`src/rtl/ups_rst_seq.sv`:
```
// ups_rst_seq: releases per-subsystem resets one stage at a time after POR,
// button or software request, waiting for each stage to acknowledge.
module ups_rst_seq #(
  parameter int NUM_STAGES  = 3,
  parameter int HOLD_CYC    = 32,
  parameter int STAGE_DLY   = 16,
  parameter int ACK_TIMEOUT = 255,
  parameter int BTN_FILT    = 8
) (
  input  logic                  clk,
  input  logic                  rst,
  input  logic                  ext_rst_n,
  input  logic                  sw_rst_req,
  input  logic [NUM_STAGES-1:0] stage_ack,
  output logic [NUM_STAGES-1:0] stage_rst,
  output logic                  seq_done,
  output logic                  seq_fault,
  output logic [1:0]            rst_cause
);

  localparam int M1   = (HOLD_CYC > STAGE_DLY) ? HOLD_CYC : STAGE_DLY;
  localparam int MAXB = (M1 > ACK_TIMEOUT) ? M1 : ACK_TIMEOUT;
  localparam int CW   = $clog2(MAXB) + 1;
  localparam int FW   = $clog2(BTN_FILT) + 1;
  localparam int IW   = (NUM_STAGES > 1) ? $clog2(NUM_STAGES) : 1;

  localparam logic [CW-1:0] HOLD_END = CW'(HOLD_CYC - 1);
  localparam logic [CW-1:0] GAP_END  = CW'(STAGE_DLY - 1);
  localparam logic [CW-1:0] ACK_END  = CW'(ACK_TIMEOUT - 1);
  localparam logic [FW-1:0] FLT_END  = FW'(BTN_FILT - 1);
  localparam logic [IW-1:0] LAST     = IW'(NUM_STAGES - 1);

  typedef enum logic [2:0] {
    HOLD, REL, WAIT_ACK, GAP, DONE, FAULT
  } state_t;

  state_t          state;
  logic [IW-1:0]   idx;
  logic [CW-1:0]   cnt;
  logic            sync1;
  logic            sync2;
  logic            btn_lvl;
  logic [FW-1:0]   flt;
  logic            btn_req;
  logic            req;

  assign btn_req = ~btn_lvl;
  assign req     = btn_req | sw_rst_req;

  // Level flips only after BTN_FILT consecutive samples disagree with it.
  always_ff @(posedge clk) begin
    if (rst) begin
      sync1   <= 1'b1;
      sync2   <= 1'b1;
      btn_lvl <= 1'b1;
      flt     <= '0;
    end else begin
      sync1 <= ext_rst_n;
      sync2 <= sync1;
      if (sync2 == btn_lvl) begin
        flt <= '0;
      end else if (flt == FLT_END) begin
        btn_lvl <= sync2;
        flt     <= '0;
      end else begin
        flt <= flt + 1'b1;
      end
    end
  end

  always_ff @(posedge clk) begin
    if (rst) begin
      state     <= HOLD;
      idx       <= '0;
      cnt       <= '0;
      stage_rst <= '1;
      seq_done  <= 1'b0;
      seq_fault <= 1'b0;
      rst_cause <= 2'b00;
    end else if (req) begin
      state     <= HOLD;
      idx       <= '0;
      cnt       <= '0;
      stage_rst <= '1;
      seq_done  <= 1'b0;
      seq_fault <= 1'b0;
      rst_cause <= btn_req ? 2'b01 : 2'b10;
    end else begin
      unique case (state)
        HOLD: begin
          stage_rst <= '1;
          seq_done  <= 1'b0;
          seq_fault <= 1'b0;
          if (cnt == HOLD_END) begin
            cnt   <= '0;
            idx   <= '0;
            state <= REL;
          end else begin
            cnt <= cnt + 1'b1;
          end
        end
        REL: begin
          stage_rst[idx] <= 1'b0;
          cnt            <= '0;
          state          <= WAIT_ACK;
        end
        WAIT_ACK: begin
          if (stage_ack[idx]) begin
            cnt   <= '0;
            state <= GAP;
          end else if (cnt == ACK_END) begin
            cnt   <= '0;
            state <= FAULT;
          end else begin
            cnt <= cnt + 1'b1;
          end
        end
        GAP: begin
          if (cnt == GAP_END) begin
            cnt <= '0;
            if (idx == LAST) begin
              state <= DONE;
            end else begin
              idx   <= idx + 1'b1;
              state <= REL;
            end
          end else begin
            cnt <= cnt + 1'b1;
          end
        end
        DONE: begin
          stage_rst <= '0;
          seq_done  <= 1'b1;
        end
        FAULT: begin
          stage_rst <= '1;
          seq_fault <= 1'b1;
          seq_done  <= 1'b0;
        end
        default: state <= HOLD;
      endcase
    end
  end

endmodule

```
`config.mk`:
```
export PLATFORM = ihp-sg13g2
export DESIGN_NAME = ups_rst_seq
export DESIGN_NICKNAME = d
export VERILOG_FILES = /design/src/rtl/ups_rst_seq.sv
export SDC_FILE = /design/constraint.sdc
export NUM_CORES = 1
export LEC_CHECK = 0
export BUFFER_PORTS_ARGS = -buffer_cell sg13g2_buf_2
export CAP_MARGIN = 20
export CORE_UTILIZATION = 35
export CTS_CLUSTER_DIAMETER = 80
export CTS_CLUSTER_SIZE = 8
export DETAILED_ROUTE_END_ITERATION = 7
export PLACE_DENSITY = 0.56
export SYNTH_ARGS = -nofsm -noshare
export SYNTH_HDL_FRONTEND = slang
export SYNTH_SLANG_ARGS = --single-unit
```
`constraint.sdc`:
```
create_clock -name clk -period 2.9 [get_ports clk]
set_input_delay 0.87 -clock clk [delete_from_list [all_inputs] [get_ports clk]]
set_output_delay 0.87 -clock clk [all_outputs]
set_load 0.01 [all_outputs]
```
# Yosys cells after proc, flatten, opt, wreduce, memory -nomap -nowiden
# Index checks and enable logic that the tools add are counted.
[word_totals] ff_bits=28 in_bits=7
[classes] addsub=3 n_lt_le_gt_ge=2 n_eq_ne=15 muxes=23 n_bitwise=6 reduce_logical=14
[ops] op="two-way mux 9 bit" n=4
[ops] op="one-hot mux 9 bit (4 select lines)" n=1
[ops] op="two-way mux 3 bit" n=5
[ops] op="one-hot mux 3 bit (5 select lines)" n=1
[ops] op="adder 9 x 1 -> 9 bit, second input constant" n=1
[ops] op="equality test 9 x 4 -> 1 bit, second input constant" n=1
[ops] op="equality test 9 x 5 -> 1 bit, second input constant" n=1
[ops] op="equality test 9 x 8 -> 1 bit, second input constant" n=1
[ops] op="one-hot mux 3 bit (3 select lines)" n=1
[ops] op="two-way mux 2 bit" n=4
[ops] op="AND reduction 4 bit" n=2
[ops] op="equality test 3 x 2 -> 1 bit, second input constant" n=2
[ops] op="equality test 3 bit, second input constant" n=2
[ops] op="inequality test 2 bit, second input constant" n=3
[ops] op="nonzero test 2 bit" n=3
[ops] op="OR reduction 2 bit" n=3
[ops] op="adder 4 x 1 -> 4 bit, second input constant" n=1
[ops] op="equality test 4 x 3 -> 1 bit, second input constant" n=1
[ops] op="one-hot mux 1 bit (2 select lines)" n=2
[ops] op="one-hot mux 2 bit (2 select lines)" n=1
[ops] op="nonzero test 4 bit" n=1
[ops] op="bitwise AND 3 bit" n=1
[ops] op="equality test 3 x 1 -> 1 bit, second input constant" n=1
[ops] op="logical NOT 3 bit" n=1
[ops] op="other kinds (16)" n=19

# Depth between registers and ports, before layout
# Gate-level depths: netlist of run 1.
[logic_depth] ltp_word=7 mapped_depth=6 mapped_depth_nobuf=5

# Worst setup path before layout of run 1
# OpenSTA, ideal clock, no wires.
[synth_timing] kind="input port to flip-flop" startpoint="input port stage_ack[0]" endpoint="register cnt[0]" setup_ns=0.127 arrival_time_ns=1.528 t_required_ns=2.773 path_slack_ns=1.245 cell_stages=4 cell_sequence="mux2_1 a221oi_1 o21ai_1 nor3_2"
[synth_via] elab_chain_len=4
[synth_lines] element="start: declaration" line="14" source="input logic [NUM_STAGES-1:0] stage_ack,"
[synth_lines] element="binary-select mux 1 bit (select 2 bit)" line="108" source="if (stage_ack[idx]) begin"
[synth_lines] element="two-way mux 1 bit (not written as such)" line="108"
[synth_lines] element="two-way mux 9 bit" line="108"
[synth_lines] element="one-hot mux 9 bit (4 select lines)" line="89" source="unique case (state)"
[synth_lines] element="end signal: assignment" line="99" source="cnt <= cnt + 1'b1;"
[synth_lines] element="end signal: assignment" line="115" source="cnt <= cnt + 1'b1;"
[synth_lines] element="end signal: assignment" line="128" source="cnt <= cnt + 1'b1;"
[synth_lines] element="end: declaration" line="39" source="logic [CW-1:0] cnt;"
# No other way between the ends. The select of a mux whose other input is x is not followed.
# A chain may end at the register's enable or synchronous reset.

# Worst setup path in the final report of run 1
# Ends and elaborated chain as after synthesis.

==> results of run 1 <==
[cells in the mapped netlist, drive strengths merged, types with 4 or more instances]
cell / count
dfrbpq: 28
nor2: 25
o21ai: 12
nand2: 10
a21oi: 9
nand2b: 8
nor3: 8
inv: 6
nand3: 6
or2: 6
buf: 5
xnor2: 5
xor2: 5
a221oi: 4
a22oi: 4
nor2b: 4
[worst max-delay path: stages]
cell,delay [ps]
buf_2,60
mux2_1,120
a221oi_1,310
o21ai_1,280
nor3_2,120
[flip-flops by register name (all words and copies together), names as in the netlist]
register	count
sync2	1
cnt	9
btn_lvl	1
sync1	1
seq_done	1
idx	2
stage_rst	3
seq_fault	1
flt	4
state	3
rst_cause	2
[worst max path at each step]
stage	slack, ps	start	end	cells after the start
after floorplan	1240	stage_ack[0]	cnt[0]	4
after global placement	1090	stage_ack[2]	cnt[0]	5
after detailed placement	1020	stage_ack[0]	cnt[0]	5
after CTS	1220	stage_ack[0]	cnt[0]	5
after global routing	1160	stage_ack[0]	cnt[0]	5
final	1200	stage_ack[0]	cnt[0]	5
[per-stage QoR]
step | utilization (%) | area (sq um)
finish | 42.2 | 3050
global route | 42.2 | 3050
CTS | 42.2 | 3050
detailed placement | 41.2 | 2980
global placement | 41.2 | 2980
floorplan | - | 2870
[where the power goes]
group / internal (uW) / switching (uW)
Combinational: 6.73 / 12.2
Sequential: 514 / 1.88
Clock: 63.9 / 79.8
Total: 584 / 93.9
[routing by layer]
| layer | vias up | wire, um | GRT usage, % |
|---|---|---|---|
| Metal1 | 651 | - | - |
| Metal2 | 518 | 2210 | 10.2 |
| Metal3 | 37 | 1960 | 6.70 |
| Metal4 | 0 | 157 | 0.247 |
| Metal5 | - | 0 | 0 |
[layout make-up]
| type | instances | area, sq um | area share (%) |
|---|---|---|---|
| multi-input combinational | 124 | 1220 | 40.1 |
| inverter | 6 | 32.7 | 1.07 |
| timing repair buffer | 17 | 147 | 4.82 |
| sequential | 28 | 1370 | 44.9 |
| tie | 28 | 203 | 6.66 |
| clock buffer | 5 | 72.6 | 2.38 |
[cell families (layout without fill, tap and decap cells)]
| logic type | count (synthesis) | count (layout) |
|---|---|---|
| simple gates | 80 | 80 |
| other cells | 1 | 28 |
| flops | 28 | 28 |
| xor+xnor | 10 | 10 |
| buf+inv | 11 | 28 |
| compound gates | 32 | 32 |
| mux | 2 | 2 |
==> flow_summary.yaml, run 1 <==
final_layout:
  syn2layout_area_growth_pct: 14.1
  fin_cells: 208
  num_antenna_cells: 0
  drive_gt1_share_pct: 10.1
  n_fill_cell: 455
  mostFrequentLayoutCells: "dfrbpq_1, tiehi, nor2_1"
  final_net_count: 217
clocking:
  cts_root_buf: "buf_4"
  holdBufCountCts: 0
  cts_buffers: 5
  cts_buffer_depth: 2
  clock_latency_ps: 200
  clk_pin_slew_ps: 50
  postCtsSetupRepairBufs: 0
  numClockSinks: 28
  cts_tree: "built"
  cts_max_level: 2
  cts_resized: 0
synth:
  ys_ff_latch: 28
  ys_top_cells_by_area: "dfrbpq_1, nor2_1, o21ai_1"
  synthMuxAreaShare_pct: 1.36
  synth_cell_types: 30
  yosysTopAreaCell: "dfrbpq_1"
  ys.flop_type: "dfrbpq_1"
  syn_avg_cell_area_sq_um: 16.3
  synth_xor_area_share_pct: 5.43
  synth_top_area_share_pct: 51.3
  synth_comb_area_leader: "simple AND/OR/NAND/NOR gates"
  yosys_warnings: 1
  seq_area_frac_synth_pct: 51.3
  synth_cells: 164
  synth_compound_area_share_pct: 12.3
  syn_area_sq_um: 2670
  synth-simple-area-share_pct: 26.7
critical_path:
  crit_path_end_kind: "flip-flop"
  arrival_ps: 1770
  reg2reg_from: "cnt[1]"
  r2r_cells: 5
  reg2reg_to: "cnt[0]"
  start_kind: "primary input"
  rrSetupSlack_ps: 1590
  crit_type: "primary input to flip-flop"
  cp_max_fo: 6
  worstPathRequired_ps: 2970
timing:
  drv_fanout: 0
  setup-tns-final_ps: 0
  holdWs_ps: 272
  finalHoldViolations: 0
  min_period_ps: 1700
  fmax_ghz: 0.589
  finalCritPeriodShare_pct: 58.6
  setup_slack_ps: 1200
  clock_skew_ps: 2.61
  rsz0062_at_grt: "no"
  relSlewSlack_pct: 85.9
  setup_viol: 0
  slew_violations: 0
  tightest_slew_ps: 355
drt:
  antenna_left: 0
  first_iter_violations: 92
  vias: 1206
  dr.pass1.iters: 4
  wl_per_cell_um: 20.8
  route.detailed.drc: 0
  routed_wirelength_mm: 4.33
  vias_per_cell: 5.80
floorplan:
  rows: 22
  die_area_sq_um: 15000
  die_h_um: 122
  die_w_um: 122
  start_util_pct: 37.0
  io_pins: 14
  nWellTaps: 0
  coreArea_sq_um: 7220
global_route:
  grt_use_total_pct: 4.16
  grt_pass1_wl_mm: 7.26
  grt_start_max_net_pins: 9
  antenna_found_initial: 0
  gr-total-overflow: 0
  grt_pass1_vias: 1235
placed_design:
  post-dp-hpwl_mm: 3.36
  portBuffers: 13
  dp.cells: 203
  gp_congestion: 0.491
  dp_slack_ps: 1020
worst_hold_path:
  min-delay-start: "flt[3]"
  hold_path.class: "flip-flop to flip-flop"
  hold_depth: 2
  whs_endpoint: "flt[3]"
pwr:
  p_per_area_nw_per_um2: 222
  max-vdd-ir-drop_uv: 3740
  power_uw: 678
  p_leak_uw: 0.269
job:
  maxCapViolations: 0
outcome:
  outcome: "completed"
No activity file was read; power rests on OpenSTA's default activity.
==> run 2, diff against run 1 <==
--- a/config.mk
+++ b/config.mk
@@ -5,13 +5,14 @@
 export SDC_FILE = /design/constraint.sdc
 export NUM_CORES = 1
 export LEC_CHECK = 0
+export ABC_AREA = 1
 export BUFFER_PORTS_ARGS = -buffer_cell sg13g2_buf_2
 export CAP_MARGIN = 20
 export CORE_UTILIZATION = 35
 export CTS_CLUSTER_DIAMETER = 80
 export CTS_CLUSTER_SIZE = 8
 export DETAILED_ROUTE_END_ITERATION = 7
-export PLACE_DENSITY = 0.56
+export PLACE_DENSITY = 0.58
 export SYNTH_ARGS = -nofsm -noshare
 export SYNTH_HDL_FRONTEND = slang
 export SYNTH_SLANG_ARGS = --single-unit
==> constraint.sdc (replaced) <==
create_clock -name clk -period 1.55 [get_ports clk]
set_input_delay 0.465 -clock clk [delete_from_list [all_inputs] [get_ports clk]]
set_output_delay 0.465 -clock clk [all_outputs]
set_load 0.01 [all_outputs]
==> run 2 against run 1 <==
Effect of this change:
- largest power group unchanged
- first-iteration DRC count shrank 58%
- combinational power grew 65%
- setup slack lost 800 ps
- flip-flop and latch count is the same
- cell count grew 12%
- design area grew 3.8%
- clock-buffer cell count is the same
- clock power grew 83%
- critical endpoint is now stage_rst[1]
==> flow_summary.yaml, run 2 <==
clocking:
  numClockSinks: 28
  cts_tree: "built"
  cts_root_buf: "buf_4"
  clk_pin_slew_ps: 50
  postCtsSetupRepairBufs: 0
  cts_max_level: 2
  holdBufCountCts: 0
  cts_resized: 0
  clock_latency_ps: 190
  cts_buffer_depth: 2
  cts_buffers: 5
global_route:
  grt_start_max_net_pins: 9
  use_metal3_pct: 5.97
  grt_pass1_wl_mm: 6.62
  grt_most_used_layer: "Metal2"
  grt_pass1_vias: 1242
  gr-total-overflow: 0
  use_metal4_pct: 0
  grt_use_total_pct: 3.77
  grtUsagemetal2_pct: 9.54
  antenna_found_initial: 0
drt:
  dr.pass1.iters: 4
  first_iter_violations: 39
  vias: 1200
  antenna_left: 0
  route.detailed.drc: 0
  vias_per_cell: 5.15
  wl_per_cell_um: 16.8
  routed_wirelength_mm: 3.91
outcome:
  outcome: "completed"
synth:
  synth_top_area_share_pct: 49.2
  seq_area_frac_synth_pct: 49.2
  synth_cell_types: 23
  ys_top_cells_by_area: "dfrbpq_1, nor2_1, nand2_1"
  synth_cells: 188
  ys.flop_type: "dfrbpq_1"
  ys_ff_latch: 28
  yosysMostFrequentCell: "nor2_1"
  synthTopCellsByCount: "nor2_1, dfrbpq_1, nand2_1"
  yosys_warnings: 1
  yosysTopAreaCell: "dfrbpq_1"
  syn_avg_cell_area_sq_um: 14.8
  syn_area_sq_um: 2790
timing:
  drv_fanout: 0
  setup_viol: 0
  rsz0062_at_grt: "no"
  clock_skew_ps: 4.29
  finalCritPeriodShare_pct: 73.9
  tightest_slew_ps: 188
  fmax_ghz: 0.873
  setup-tns-final_ps: 0
  relSlewSlack_pct: 92.5
  finalHoldViolations: 0
  min_period_ps: 1150
  slew_violations: 0
placed_design:
  gp_congestion: 0.447
  post-dp-hpwl_mm: 3.13
  portBuffers: 13
  placed_cell_area_sq_um: 3100
final_layout:
  top_regs: "cnt x9, flt x4"
  top_register: "cnt"
  final_net_count: 242
  n_fill_cell: 510
  largest_reg_flops: 9
  num_antenna_cells: 0
  syn2layout_area_growth_pct: 13.6
  mostFrequentLayoutCells: "nor2_1, dfrbpq_1, tiehi"
  fin_area_sq_um: 3170
  layout_commonest_cell: "nor2_1"
  fin_util_pct: 41.0
  drive_gt1_share_pct: 22.3
pwr:
  p_leak_uw: 0.288
  p_per_area_nw_per_um2: 397
  max-vdd-ir-drop_uv: 5830
critical_path:
  slowest_delay_ps: 250
  critPathSlowestCell: "dfrbpq_1"
  start_kind: "flip-flop"
  r2r_cells: 8
  reg2reg_from: "state[2]"
  cp_max_fo: 8
  crit_path_end_kind: "flip-flop"
  crit_top_cell: "nor2_1"
  critPathBufInv: 4
  crit_chain: "buf_1 -> inv_4 -> nor2_1 -> inv_1 -> nor2_1 -> nor2_1 -> inv_1 -> a21o_1"
  arrival_ps: 1230
  rrSetupSlack_ps: 400
  cpLargestDelayFamily: "buffers and inverters"
  reg2reg_to: "stage_rst[1]"
  crit_type: "flip-flop to flip-flop"
  worstPathRequired_ps: 1630
floorplan:
  nWellTaps: 0
  die_area_sq_um: 15400
  rows: 23
  coreArea_sq_um: 7720
  die_w_um: 124
  die_h_um: 124
  start_util_pct: 36.1
  io_pins: 14
worst_hold_path:
  hold_depth: 1
  hold_path.class: "flip-flop to flip-flop"
  min-delay-start: "flt[0]"
  whs_endpoint: "flt[0]"
job:
  maxCapViolations: 0
run 2: changes by cell type after synthesis, sizes merged, moves of 5 or more:
cell | before | now
inv | 6 | 23
xor2 | 5 | 0
nand2 | 10 | 36
a21oi | 9 | 16
nor2 | 25 | 38
nor3 | 8 | 16
or2 | 6 | 0
run 2: area by class of cell:
class	count	area, sq um	area share, %
clock buffer	5	72.6	2.29
multi-input combinational	135	1260	39.6
timing repair buffer	14	125	3.95
inverter	23	140	4.41
tie	28	203	6.41
sequential	28	1370	43.3
run 2: cells by family (layout without fill, tap and decap cells):
group / after synthesis / count (layout) / share of synthesized area (%)
flops: 28 / 28 / 49.2
buf+inv: 24 / 42 / 5.53
xor+xnor: 2 / 2 / 1.04
compound gates: 27 / 27 / 9.30
simple gates: 106 / 106 / 34.7
other cells: 1 / 28 / 0.260
run 2: power by group:
| part | switching, uW | internal (uW) |
|---|---|---|
| clock | 143 | 119 |
| combinational | 20.5 | 10.9 |
| sequential | 2.75 | 961 |
run 2: how the worst max path moves through the flow:
stage,startpoint,endpoint,cells past startpoint
floorplan,rst,stage_rst[0],7
detailed placement,rst,stage_rst[0],8
global route,state[2],stage_rst[1],8
CTS,state[2],stage_rst[0],8
finish,state[2],stage_rst[1],8
global placement,rst,stage_rst[0],8
run 2: worst register-to-register path: cells and delay by family (launching register included):
kind,cells,stage delay (ps)
AO/OA/AOI/OAI,1,70
buffers and inverters,4,460
flip-flops,1,250
AND/OR/NAND/NOR,3,260
run 2: stage by stage:
step / cells / setup WS (ps) / total power [uW] / hold WS [ps]
after floorplan: 215 / 450 / 997 / 244
after global placement: 228 / 263 / 1010 / 258
after detailed placement: 228 / 234 / 1010 / 259
after CTS: 233 / 414 / 1270 / 273
after global routing: 233 / 259 / 1300 / 306
final: 233 / 404 / 1260 / 272
run 2: routing by layer:
layer | vias up | routed length (um)
Metal1 | 684 | -
Metal2 | 506 | 2170
Metal3 | 10 | 1670
Metal4 | 0 | 59
Metal5 | - | 0
==> run 3, diff against run 2 <==
==> constraint.sdc (replaced) <==
create_clock -name clk -period 1.05 [get_ports clk]
set_input_delay 0.315 -clock clk [delete_from_list [all_inputs] [get_ports clk]]
set_output_delay 0.315 -clock clk [all_outputs]
set_load 0.01 [all_outputs]
==> run 3 against run 2 <==
Effect of this change:
- critical endpoint is now state[0]
- sequential share of layout area down 1.8 points
- clock power up 49%
- power up 48%
==> flow_summary.yaml, run 3 (synthesized netlist as in run 2, its figures left out) <==
placed_design:
  post-dp-hpwl_mm: 3.32
  placed_cell_area_sq_um: 3230
  dp.cells: 243
  portBuffers: 13
  gp_congestion: 0.453
final_layout:
  drive_gt1_share_pct: 25.2
  largest_reg_flops: 9
  n_fill_cell: 495
  top_regs: "cnt x9, flt x4"
  fin_area_sq_um: 3330
  mostFrequentLayoutCells: "nor2_1, tiehi, nand2_1"
  multiInputGateArea_sq_um: 1260
  top_register: "cnt"
  regArea_sq_um: 1380
  layout_commonest_cell: "nor2_1"
  final_net_count: 259
  fin_cells: 250
  syn2layout_area_growth_pct: 19.6
  num_antenna_cells: 0
clocking:
  cts_root_buf: "buf_4"
  holdBufCountCts: 0
  cts_buffer_depth: 2
  cts_tree: "built"
  clk_pin_slew_ps: 50
  cts_buffers: 5
  cts_max_level: 2
  clock_latency_ps: 190
  numClockSinks: 28
pwr:
  max-vdd-ir-drop_uv: 6490
  p_per_area_nw_per_um2: 560
  pwr-share-seq_pct: 76.3
  p_leak_uw: 0.283
  switching_share_pct: 13.4
  p_int_uw: 1620
  combPwrFrac_pct: 2.7
  p_clk_share_pct: 21.0
  switchingPower_uw: 250
timing:
  setup_viol: 0
  rsz0062_at_grt: "yes"
  finalCritPeriodShare_pct: 97.4
  fmax_ghz: 0.978
  relSlewSlack_pct: 92.9
  finalHoldViolations: 0
  clock_skew_ps: 3.73
  setup-tns-final_ps: 0
  slew_violations: 0
  tightest_slew_ps: 179
  min_period_ps: 1020
  drv_fanout: 0
floorplan:
  coreArea_sq_um: 7720
  die_w_um: 124
  io_pins: 14
  die_h_um: 124
  start_util_pct: 36.1
  nWellTaps: 0
  rows: 23
  die_area_sq_um: 15400
drt:
  vias_per_cell: 5.02
  dr.pass1.iters: 4
  antenna_left: 0
  routed_wirelength_mm: 4.12
  vias: 1254
  route.detailed.drc: 0
  first_iter_violations: 47
  wl_per_cell_um: 16.5
worst_hold_path:
  hold_path.class: "flip-flop to flip-flop"
  whs_endpoint: "flt[0]"
  min-delay-start: "flt[0]"
  hold_depth: 1
critical_path:
  critPathBufInv: 1
  start_kind: "flip-flop"
  reg2reg_to: "state[0]"
  crit_chain: "nand2_2 -> nor2_1 -> nand3_1 -> buf_1 -> a21oi_1 -> nand2_1 -> nand2_1 -> nand2_1 -> nor2b_1"
  crit_path_end_kind: "flip-flop"
  cp_max_fo: 5
  r2r_cells: 9
  rrSetupSlack_ps: 30
  crit_type: "flip-flop to flip-flop"
  crit_top_cell: "nand2_1"
  arrival_ps: 1100
  path_depth: 9
  critPathSlowestCell: "dfrbpq_1"
  cpLargestDelayFamily: "simple AND/OR/NAND/NOR gates"
  worstPathRequired_ps: 1130
  slowest_delay_ps: 200
  reg2reg_from: "cnt[3]"
job:
  maxCapViolations: 0
outcome:
  outcome: "completed"
global_route:
  gr-total-overflow: 0
  grt_pass1_vias: 1266
  grt_pass1_wl_mm: 6.83
  grt_use_total_pct: 3.89
  grt_start_max_net_pins: 8
  antenna_found_initial: 0
run 3: changes by cell type in the layout (fill, tap and decap cells not counted), sizes merged:
| cell | before | now |
|---|---|---|
| buf | 19 | 36 |
run 3: how the worst max path moves through the flow:
stage | start | endpoint | slack [ps]
after floorplan | rst | stage_rst[0] | 100
after global placement | stage_ack[1] | cnt[0] | 3
after detailed placement | stage_ack[1] | cnt[7] | -20
after CTS | cnt[5] | state[2] | 40
after global routing | cnt[3] | state[2] | -60
final | cnt[3] | state[0] | 30
run 3: cell type report:
class,instances,share of cell area (%)
clock buffers,5,2.18
multi-input cells,135,37.9
flip-flops and latches,28,41.5
inverters,23,4.19
repair buffers,31,8.22
tie cells,28,6.09
run 3: metrics by stage:
step	hold WS [ps]	total power, uW	setup WS [ps]	utilization [%]
2_1_floorplan	244	1470	100	-
3_3_place_gp	259	1490	2.79	41.8
3_5_place_dp	257	1490	-20.1	41.8
4_1_cts	268	1890	35.2	42.8
5_1_grt	276	1930	-57.1	43.2
6_report	266	1870	27.5	43.2
run 3: layer usage:
layer	global-route usage [%]	wire length (um)
Metal4	0	68
Metal3	5.95	1740
Metal5	0	0
Metal2	10.2	2320
run 3: timing repair:
action / 4_1_cts / 5_1_grt
gates cloned: 0 / 0
pin swaps: 0 / 8
hold endpoints to repair: 0 / 0
resized for setup: 1 / 7
setup buffers: 0 / 2
setup endpoints to repair: 1 / 12
run 3: power groups by stage:
stage	registers, uW	clock network [uW]	logic (uW)
after CTS	1420	419	49.7
after global placement	1440	0	49.6
final	1420	392	50.1
after detailed placement	1440	0	49.6
after floorplan	1440	0	30.4
after global routing	1420	449	57.6
